`src/rtl/i2s_tx_master.sv`:
```
// I2S transmit master: mclk-derived bit clock, 64-slot frames, one-pair holding buffer.
// Build macro I2S_TX_UNDERRUN_REPEAT_EN: on underrun replay the last loaded pair instead of silence.
module i2s_tx_master #(
  parameter int DATA_RES  = 24,
  parameter int SCLK_HALF = 4
) (
  input  logic                mclk,
  input  logic                reset_n,
  input  logic                s_valid,
  output logic                s_ready,
  input  logic [DATA_RES-1:0] s_left,
  input  logic [DATA_RES-1:0] s_right,
  input  logic                underrun_clr,
  output logic                sclk,
  output logic                lrclk,
  output logic                sdout,
  output logic                frame_start,
  output logic                underrun
);

  localparam logic [7:0] HALF_LAST      = 8'(SCLK_HALF - 1);
  localparam logic [4:0] DATA_LAST_SLOT = 5'(DATA_RES);

  logic [7:0]          div_r;
  logic                sclk_r;
  logic                lrclk_r;
  logic                sdout_r;
  logic                frame_start_r;
  logic                underrun_r;
  logic [5:0]          slot_r;
  logic                buf_full_r;
  logic [DATA_RES-1:0] buf_l_r;
  logic [DATA_RES-1:0] buf_r_r;
  logic [DATA_RES-1:0] sh_l_r;
  logic [DATA_RES-1:0] sh_r_r;
`ifdef I2S_TX_UNDERRUN_REPEAT_EN
  logic [DATA_RES-1:0] last_l_r;
  logic [DATA_RES-1:0] last_r_r;
`endif

  logic                tick_s;
  logic                fall_s;
  logic                wrap_s;
  logic                accept_s;
  logic [5:0]          slot_nxt_s;
  logic [4:0]          ch_slot_s;
  logic                data_slot_s;
  logic [DATA_RES-1:0] load_l_s;
  logic [DATA_RES-1:0] load_r_s;

  // Divider tick, slot decode, handshake and frame-load source selection.
  always_comb begin
    tick_s      = (div_r == HALF_LAST);
    fall_s      = tick_s & sclk_r;
    slot_nxt_s  = slot_r + 6'd1;
    wrap_s      = fall_s & (slot_r == 6'd63);
    accept_s    = s_valid & ~buf_full_r;
    ch_slot_s   = slot_nxt_s[4:0];
    data_slot_s = (ch_slot_s != 5'd0) && (ch_slot_s <= DATA_LAST_SLOT);
    if (buf_full_r) begin
      load_l_s = buf_l_r;
      load_r_s = buf_r_r;
    end else begin
`ifdef I2S_TX_UNDERRUN_REPEAT_EN
      load_l_s = last_l_r;
      load_r_s = last_r_r;
`else
      load_l_s = {DATA_RES{1'b0}};
      load_r_s = {DATA_RES{1'b0}};
`endif
    end
  end

  // Bit-clock divider: sclk toggles every SCLK_HALF mclk cycles, idling high.
  always_ff @(posedge mclk or negedge reset_n) begin
    if (!reset_n) begin
      div_r  <= 8'd0;
      sclk_r <= 1'b1;
    end else if (tick_s) begin
      div_r  <= 8'd0;
      sclk_r <= ~sclk_r;
    end else begin
      div_r  <= div_r + 8'd1;
    end
  end

  // Slot counter, word select and serial data all move only on sclk falling edges.
  always_ff @(posedge mclk or negedge reset_n) begin
    if (!reset_n) begin
      slot_r  <= 6'd63;
      lrclk_r <= 1'b1;
      sdout_r <= 1'b0;
      sh_l_r  <= {DATA_RES{1'b0}};
      sh_r_r  <= {DATA_RES{1'b0}};
    end else if (fall_s) begin
      slot_r  <= slot_nxt_s;
      lrclk_r <= slot_nxt_s[5];
      if (wrap_s) begin
        sh_l_r  <= load_l_s;
        sh_r_r  <= load_r_s;
        sdout_r <= 1'b0;
      end else if (data_slot_s && slot_nxt_s[5]) begin
        sdout_r <= sh_r_r[DATA_RES-1];
        sh_r_r  <= sh_r_r << 1'b1;
      end else if (data_slot_s) begin
        sdout_r <= sh_l_r[DATA_RES-1];
        sh_l_r  <= sh_l_r << 1'b1;
      end else begin
        sdout_r <= 1'b0;
      end
    end else begin
      slot_r  <= slot_r;
    end
  end

  // Frame-load strobe.
  always_ff @(posedge mclk or negedge reset_n) begin
    if (!reset_n) begin
      frame_start_r <= 1'b0;
    end else begin
      frame_start_r <= wrap_s;
    end
  end

  // Holding buffer: a frame load empties it before any new pair can be accepted.
  always_ff @(posedge mclk or negedge reset_n) begin
    if (!reset_n) begin
      buf_full_r <= 1'b0;
      buf_l_r    <= {DATA_RES{1'b0}};
      buf_r_r    <= {DATA_RES{1'b0}};
    end else if (wrap_s && buf_full_r) begin
      buf_full_r <= 1'b0;
    end else if (accept_s) begin
      buf_full_r <= 1'b1;
      buf_l_r    <= s_left;
      buf_r_r    <= s_right;
    end else begin
      buf_full_r <= buf_full_r;
    end
  end

`ifdef I2S_TX_UNDERRUN_REPEAT_EN
  // Remember the last pair that was really loaded, for replay on underrun.
  always_ff @(posedge mclk or negedge reset_n) begin
    if (!reset_n) begin
      last_l_r <= {DATA_RES{1'b0}};
      last_r_r <= {DATA_RES{1'b0}};
    end else if (wrap_s && buf_full_r) begin
      last_l_r <= buf_l_r;
      last_r_r <= buf_r_r;
    end else begin
      last_l_r <= last_l_r;
    end
  end
`endif

  // Sticky underrun flag; a new underrun takes priority over a clear request.
  always_ff @(posedge mclk or negedge reset_n) begin
    if (!reset_n) begin
      underrun_r <= 1'b0;
    end else if (wrap_s && !buf_full_r) begin
      underrun_r <= 1'b1;
    end else if (underrun_clr) begin
      underrun_r <= 1'b0;
    end else begin
      underrun_r <= underrun_r;
    end
  end

  assign s_ready     = ~buf_full_r;
  assign sclk        = sclk_r;
  assign lrclk       = lrclk_r;
  assign sdout       = sdout_r;
  assign frame_start = frame_start_r;
  assign underrun    = underrun_r;

endmodule

```
`config.mk`:
```
export PLATFORM = asap7
export DESIGN_NAME = i2s_tx_master
export DESIGN_NICKNAME = d
export VERILOG_FILES = /design/src/rtl/i2s_tx_master.sv
export SDC_FILE = /design/constraint.sdc
export NUM_CORES = 1
export LEC_CHECK = 0
export ABC_AREA = 1
export BUFFER_PORTS_ARGS = -buffer_cell BUFx2_ASAP7_75t_R
export CAP_MARGIN = 5
export CELL_PAD_IN_SITES_DETAIL_PLACEMENT = 1
export CELL_PAD_IN_SITES_GLOBAL_PLACEMENT = 1
export CORE_MARGIN = 0.75
export CORE_UTILIZATION = 49
export CORNER = WC
export DETAILED_ROUTE_END_ITERATION = 6
export PLACE_DENSITY_LB_ADDON = 0.08
export SYNTH_ARGS = -nofsm -noshare
export SYNTH_HDL_FRONTEND = slang
export SYNTH_SLANG_ARGS = --single-unit
```
`constraint.sdc`:
```
# times in ps, capacitances in fF
create_clock -name mclk -period 530 [get_ports mclk]
set_input_delay 53 -clock mclk [delete_from_list [all_inputs] [get_ports mclk]]
set_output_delay 53 -clock mclk [all_outputs]
set_load 1 [all_outputs]
```
Yosys cells after proc, flatten, opt, wreduce, memory -nomap -nowiden
Index checks and enable logic that the tools add are counted.
{ "classes": {"n_mux": 15, "eq_ne": 3, "bitwise_logic": 6, "addsub": 2, "n_lt_le_gt_ge": 1, "n_reduce_logical": 13} }
{ "ops": {"columns": ["cell", "n"], "rows": [
  ["$mux 24", 7],
  ["$add 8x1->8 const B", 1],
  ["$eq 8x2->1 const B", 1],
  ["$mux 8", 1],
  ["$reduce_bool 2->1", 4],
  ["$mux 1", 7],
  ["$add 6x1->6 const B", 1],
  ["$eq 6x6->1 const B", 1],
  ["$le 5x5->1 const B", 1],
  ["$reduce_bool 5->1", 1],
  ["$logic_and 1x1->1", 4],
  ["$reduce_and 2->1", 2],
  ["$and 1x1->1", 3],
  ["$not 1->1", 3],
  ["$reduce_and 3->1", 1],
  ["$ne 2x2->1 const B", 1],
  ["$logic_not 1->1", 1]
]} }
{ "totals": {"elab_cells": 52, "out_inout_bits": 6, "ff_bits": 116} }

Logic depth before layout (Yosys ltp)
Gate-level depths: netlist of run 1.
{ "depth": {"depth_word": 6, "depth_mapped": 9, "ltp_nobuf": 8} }

Worst setup path after synthesis of run 1
OpenSTA, ideal clock, no wires.
{ "synth_path": {"path_type": "flip-flop to flip-flop", "start": "reg slot_r[0]", "end": "reg sh_l_r[10]", "stages_incl_launch_ff": 8, "t_arrival_ps": 374.0, "slack_ps": 119.0, "setup_time_ps": 36.9, "synth_period_minus_slack_ps": 411.0, "cell_sequence": "DFFASRHQNx1 -> NOR3x2 -> NAND3x2 -> AOI21x1 -> INVx3 -> BUFx4f -> NAND2x1 -> OAI21x1"} }
{ "synth_between": {"elab_chain_cells": 6, "word_cells_on_any_way": 11, "cone_classes": "1 x add/sub; 1 x order compare; 2 x eq/ne; 1 x mux; 1 x bitwise; 5 x reduce/logical"} }
{ "synth_rtl": {"columns": ["item", "line_no", "rtl"], "rows": [
  ["start: declaration", "30", "logic [5:0] slot_r;"],
  ["start signal: assignment", "96", "slot_r <= slot_nxt_s;"],
  ["start signal: assignment", "112", "slot_r <= slot_r;"],
  ["$add 6x1->6", "55", "slot_nxt_s = slot_r + 6'd1;"],
  ["$le 5x5->1 / $reduce_bool 5->1 (equally long branches)", "59", "data_slot_s = (ch_slot_s != 5'd0) && (ch_slot_s <= DATA_LAST_SLOT);"],
  ["$logic_and 1x1->1", "59", null],
  ["$logic_and 1x1->1", "102", "end else if (data_slot_s && slot_nxt_s[5]) begin"],
  ["$ne 2x2->1 (no source line)", null, null],
  ["$reduce_and 3->1 (no source line)", null, null],
  ["end signal: assignment", "93", "sh_l_r <= {DATA_RES{1'b0}};"],
  ["end signal: assignment", "99", "sh_l_r <= load_l_s;"],
  ["end signal: assignment", "107", "sh_l_r <= sh_l_r << 1'b1;"],
  ["end: declaration", "34", "logic [DATA_RES-1:0] sh_l_r;"]
]} }
Parallel ways exist; a longest one is shown, timed or not.
A chain may end at the register's enable or synchronous reset.

Final worst setup path of run 1
{ "layout_path": {"start": "reg div_r[0]", "end": "reg sh_r_r[17]"} }
{ "layout_between": {"elab_chain_cells": 5, "word_cells_on_any_way": 6, "cone_classes": "1 x eq/ne; 1 x mux; 2 x bitwise; 2 x reduce/logical"} }
{ "layout_rtl": {"columns": ["item", "line_no", "rtl"], "rows": [
  ["start: declaration", "24", "logic [7:0] div_r;"],
  ["start signal: assignment", "83", "div_r <= div_r + 8'd1;"],
  ["$eq 8x2->1 *", "53", "tick_s = (div_r == HALF_LAST);"],
  ["$and 1x1->1 *", "54", "fall_s = tick_s & sclk_r;"],
  ["$and 1x1->1", "56", "wrap_s = fall_s & (slot_r == 6'd63);"],
  ["$reduce_bool 2->1 (no source line)", null, null],
  ["$reduce_and 2->1 (no source line)", null, null],
  ["end signal: assignment", "94", "sh_r_r <= {DATA_RES{1'b0}};"],
  ["end signal: assignment", "100", "sh_r_r <= load_r_s;"],
  ["end signal: assignment", "104", "sh_r_r <= sh_r_r << 1'b1;"],
  ["end: declaration", "35", "logic [DATA_RES-1:0] sh_r_r;"]
]} }
Every way passes the cells marked *; elsewhere a longest branch is shown, timed or not.

==> flow_summary.toml, run 1 <==
[run_status]
outcome = "complete, no violations"

[floorplanning]
core_area_um2 = 177.2
die_y_um = 14.93
die_area_um2 = 222.9
rows = 49
io_pins = 58
initial_core_util_pct = 49.88
die_x_um = 14.93

[global_routing]
overflow = 0
grt_pass1_wl_mm = 2.925
grt_pass1_vias = 6065
grt_max_degree = 48
grt.total_usage_pct = 10.09

[synthesis]
synth_seq_cells = 115
synth_ff_type = "DFFASRHQNx1"
yosysUniqueCellTypes = 29
netlist.area_leader.share_pct = 49.32
synth_warnings = 1
synth_commonest_cells = "115 x DFFASRHQNx1, 79 x AOI21x1, 74 x AO21x1"
ys_seq_area_share_pct = 49.32
yosysMostFrequentCell = "DFFASRHQNx1"
netlist_area_um2 = 88.38
synthTopCellsByArea = "DFFASRHQNx1 49%, AOI21x1 10%, AO21x1 7.3%"
postSynth.asyncResetShare_pct = 100.0
synth_area_leader_cell = "DFFASRHQNx1"
synthCells = 593
synth_area_per_cell_um2 = 0.1490

[detailed_routing]
num_vias = 5984
drtIter0Drc = 135
dr.pass1.iters = 4
drc = 0
top_layer_used = "M5"
routed_wl_mm = 1.752
wl_m3_um = 889
dr_wl_m4_um = 109
routedWlPerCell_um = 1.825
ant_nets = 0
wirelength_m2_um = 718
viasPerCell = 6.233

[power_and_ir_drop]
powerDensity_nw_per_um2 = 4777
power_uw = 526.3
peakVddDrop_uv = 1586
power_leakage_nw = 1150

[cts]
cts_setup_buffers = 0
path_clk_slew_ps = 22
cts_hold_buf = 85
clockBufferDepth = 2
htreeDepth = 4
numCtsBuffers = 17
clock-sinks = 115
cts_tree = "done"
root_buffer = "BUFx4"
clock_latency_ps = 122

[worst_setup_path]
end_kind = "flop"
critPathSlowestCell = "DFFASRHQNx1"
cp.arrival_ps = 553
startpoint_type = "flop"
worst-setup-path-type = "flop to flop"
critical-path-max-stage-delay_ps = 114
crit_path_max_fanout = 15
r2r_setup_slack_ps = 64
worstPathCellList = "INVx1 -> NAND2x2 -> NOR2x2 -> NAND3x2 -> NOR2x2 -> BUFx3 -> AOI21x1 -> AOI21x1"
crit_required_ps = 617

[timing]
skew_ps = 8.007
fmax_mhz = 2148
rsz0062_at_grt = "false"
fin_ws_ps = 64.37
final-setup-viol-count = 0
drv_slew = 0
worst_pin_slew_ps = 255.6
finalCritPeriodShare_pct = 87.85
final_hold_viol_count = 0
period_minus_slack_ps = 465.6
slew_headroom_pct = 20.13
setup-tns-final_ps = 0

[layout]
fin_area_um2 = 110.2
drive_above_1_share_pct = 28.54
multi_input_area_um2 = 38.64
nFillCells = 1304
syn2layout_area_growth_pct = 24.64
seqCellArea_um2 = 43.59
nNetsFinal = 901
antenna_cells = 0
final_core_util_pct = 62.18

[placed_design]
gp_congestion = 0.5348
dp_slack_ps = 73.04
placement.io_buffers = 57
placed_area_um2 = 98.66
hpwlAfterDp_mm = 1.174

[run]
drv_cap = 0

[min_path]
hold_class = "input pin to flop"
registers in the layout, summed over array words and instances (netlist names):
name and count:
sclk 1, buf_full_r 1, sh_l_r 24, sh_r_r 24, lrclk 1, buf_l_r 24, frame_start 1, slot_r 5
sdout 1, underrun 1, buf_r_r 24, div_r 8
where the power goes:
group | switching (mW) | total (mW) | internal (mW)
Combinational | 0.0500 | 0.0959 | 0.0451
Clock | 0.0834 | 0.230 | 0.146
Sequential | 0.0203 | 0.201 | 0.180
Total | 0.154 | 0.526 | 0.371
per-layer routing:
layer	global-route usage, %	up-vias
M1	-	2301
M2	23.87	3399
M3	20.47	240
M4	2.519	44
M5	2.555	0
M6	0	0
M7	0	-
final timing paths:
path                                    end       start  cells after the start
worst max register to register   sh_r_r[17]    div_r[0]                      8
worst min-delay path            buf_l_r[22]  s_left[22]                      4
worst min register to register    sh_r_r[0]  buf_r_r[0]                      1
max in group asynchronous       buf_r_r[19]     reset_n                      5
min in group asynchronous        sh_r_r[16]     reset_n                      4
worst max-delay path             sh_r_r[17]    div_r[0]                      8
layout make-up:
cell class,count,area share (%)
Multi-Input combinational cell,378,35.07
Sequential cell,115,39.57
Clock buffer,25,4.288
Timing Repair Buffer,159,10.85
Tap cell,98,2.594
Tie cell,115,4.566
Clock inverter,7,0.4632
Inverter,63,2.594
logic make-up (layout without fill, tap and decap cells):
logic type / count (synthesis) / in the layout / share of synthesized area, %
AOI/OAI and AO/OA: 182 / 182 / 21.68
and+or+nand+nor: 186 / 186 / 20.22
buffers and inverters: 99 / 254 / 6.912
xor gates and xnor gates: 10 / 10 / 1.815
DFF: 115 / 115 / 49.32
other: 1 / 115 / 0.04949
cells in the final DEF (no fill, tap or decap), types with 3 or more instances in the layout:
cell type	n
NAND3x1	3
DFFASRHQNx1	115
BUFx8	5
AND3x1	21
AND2x2	29
AO21x1	74
XOR2x2	9
NAND2x1	49
INVx3	8
AOI21x1	79
BUFx3	4
BUFx2	151
BUFx6f	3
TIEHIx1	115
INVx1	59
NOR2x1	70
NOR2x2	4
OAI21x1	23
NOR3x1	3
BUFx10	18
critical path: cells and delay by family (launching register included):
kind | cells | cell delay [ps]
buffers and inverters | 2 | 113
AO/OA/AOI/OAI | 2 | 59
AND/OR/NAND/NOR | 4 | 137
flip-flops | 1 | 114
per-stage QoR:
stage / hold slack [ps] / instances
final: 5.734 / 960
after CTS: 2.840 / 960
after global placement: 67.35 / 843
after floorplan: 10.16 / 707
after detailed placement: 67.92 / 843
after global routing: 0.8674 / 960
Note: power is estimated with default switching activity, not from simulation.
==> run 2, diff against run 1 <==
--- a/config.mk
+++ b/config.mk
@@ -6,6 +6,7 @@
 export NUM_CORES = 1
 export LEC_CHECK = 0
 export ABC_AREA = 1
+export ABC_CLOCK_PERIOD_IN_PS = 530
 export BUFFER_PORTS_ARGS = -buffer_cell BUFx2_ASAP7_75t_R
 export CAP_MARGIN = 5
 export CELL_PAD_IN_SITES_DETAIL_PLACEMENT = 1
@@ -15,6 +16,7 @@
 export CORNER = WC
 export DETAILED_ROUTE_END_ITERATION = 6
 export PLACE_DENSITY_LB_ADDON = 0.08
+export RECOVER_POWER = 25
 export SYNTH_ARGS = -nofsm -noshare
 export SYNTH_HDL_FRONTEND = slang
 export SYNTH_SLANG_ARGS = --single-unit
==> run 2 against run 1 <==
  * Sequential cell count unchanged
  * Highest routed layer unchanged
  * Die area unchanged
  * Critical path depth unchanged
  * Setup slack unchanged
  * Critical path type unchanged
  * Largest cell class unchanged
==> flow_summary.toml, run 2 (synthesis results as in run 1) <==
[cts]
numCtsBuffers = 17
cts_tree = "done"
clock_latency_ps = 122
cts_setup_buffers = 0
clockBufferDepth = 2
path_clk_slew_ps = 22
root_buffer = "BUFx4"
clock-sinks = 115
htreeDepth = 4

[power_and_ir_drop]
power_leakage_nw = 1147
internal_power_uw = 371.3
switching_share_pct = 29.21
comb_power_share_pct = 18.2
peakVddDrop_uv = 1586
powerDensity_nw_per_um2 = 4781
p_clk_share_pct = 43.7
seq_power_share_pct = 38.1
p_switching_uw = 153.7

[min_path]
hold_class = "input pin to flop"
worstHoldStart = "s_left[22]"

[placed_design]
placement.io_buffers = 57
placed_area_um2 = 98.66
dp_cells = 843
gp_congestion = 0.5348
hpwlAfterDp_mm = 1.174
dp_slack_ps = 73.04

[layout]
nNetsFinal = 901
nFillCells = 1306
fin_cells = 960
antenna_cells = 0
fin_area_um2 = 110.1
final_cell_mix = "153 x BUFx2, 115 x DFFASRHQNx1, 115 x TIEHIx1, 79 x AOI21x1, 74 x AO21x1"
drive_above_1_share_pct = 28.54
final_common_cell = "BUFx2"
syn2layout_area_growth_pct = 24.51

[timing]
drv_slew = 0
timing.hold.ws_ps = 5.734
worst_pin_slew_ps = 293.9
skew_ps = 8.007
finalCritPeriodShare_pct = 87.85
slew_headroom_pct = 8.170
final_hold_viol_count = 0
rsz0062_at_grt = "false"
period_minus_slack_ps = 465.6
final-setup-viol-count = 0
fin_ws_ps = 64.37
fmax_mhz = 2148
setup-tns-final_ps = 0

[worst_setup_path]
crit_path_max_fanout = 15
r2r_cells = 8
reg2reg_from = "div_r[0]"
startpoint_type = "flop"
crit_required_ps = 617
crit_path_start = "div_r[0]"
critPathSlowestCell = "DFFASRHQNx1"
critical-path-max-stage-delay_ps = 114
critPathCapture = "sh_r_r[17]"
r2r-end = "sh_r_r[17]"
end_kind = "flop"
cp.arrival_ps = 553
worstPathCellList = "INVx1 -> NAND2x2 -> NOR2x2 -> NAND3x2 -> NOR2x2 -> BUFx3 -> AOI21x1 -> AOI21x1"
worst-setup-path-type = "flop to flop"
r2r_setup_slack_ps = 64

[global_routing]
grt.total_usage_pct = 10.09
grt_max_degree = 48
grt_pass1_wl_mm = 2.925
overflow = 0
grt_pass1_vias = 6065

[detailed_routing]
drtIter0Drc = 135
routed_wl_mm = 1.753
ant_nets = 0
viasPerCell = 6.236
dr.pass1.iters = 4
drc = 0
num_vias = 5987
routedWlPerCell_um = 1.826

[floorplanning]
die_area_um2 = 222.9
core_area_um2 = 177.2
io_pins = 58
die_y_um = 14.93
rows = 49
die_x_um = 14.93
initial_core_util_pct = 49.88

[run_status]
outcome = "complete, no violations"

[run]
drv_cap = 0
run 2: power by group through the flow:
stage	Clock (mW)	Combinational (mW)	Sequential (mW)
6_report	0.230	0.0957	0.201
3_5_place_dp	0	0.0865	0.203
5_1_grt	0.240	0.102	0.203
4_1_cts	0.232	0.0957	0.201
2_1_floorplan	0	0.0698	0.201
3_3_place_gp	0	0.0856	0.203
run 2: critical path: cells and delay by family (launching register included):
| kind | cells | cell delay [ps] |
|---|---|---|
| compound gates | 2 | 59 |
| buf+inv | 2 | 113 |
| flops | 1 | 114 |
| simple gates | 4 | 137 |
run 2: worst min-delay path by stage:
stage / to / slack (ps) / cells after the start
CTS: buf_l_r[22] / 3 / 4
global route: buf_l_r[1] / 0.9 / 4
finish: buf_l_r[22] / 6 / 4
global placement: underrun / 67 / 2
floorplan: lrclk / 10 / 0
detailed placement: underrun / 68 / 2
run 2: final cells by class:
| class | count | area [um^2] | area share, % |
|---|---|---|---|
| Tap cell | 98 | 2.858 | 2.597 |
| Tie cell | 115 | 5.030 | 4.571 |
| Inverter | 63 | 2.858 | 2.597 |
| Multi-Input combinational cell | 378 | 38.64 | 35.11 |
| Timing Repair Buffer | 159 | 11.84 | 10.76 |
| Clock inverter | 7 | 0.5103 | 0.4637 |
| Sequential cell | 115 | 43.59 | 39.61 |
| Clock buffer | 25 | 4.724 | 4.293 |
run 2: layer usage:
layer  global-route usage (%)  wire length [um]  vias to the layer above
M3                      20.47               890                      240
M4                      2.519               109                       44
M1                          -                 -                     2301
M5                      2.555                34                        0
M7                          0                 0                        -
M6                          0                 0                        0
M2                      23.87               719                     3402
run 2: per-stage QoR:
stage | util, % | power (mW)
6_report | 62.11 | 0.5261
3_5_place_dp | 55.69 | 0.2900
2_1_floorplan | - | 0.2703
3_3_place_gp | 55.69 | 0.2886
4_1_cts | 62.18 | 0.5284
5_1_grt | 62.11 | 0.5443
run 2: repair_timing:
item                       in CTS  in global routing
setup endpoints to repair       0                  0
hold buffers                   85                  0
hold endpoints to repair      108                  0
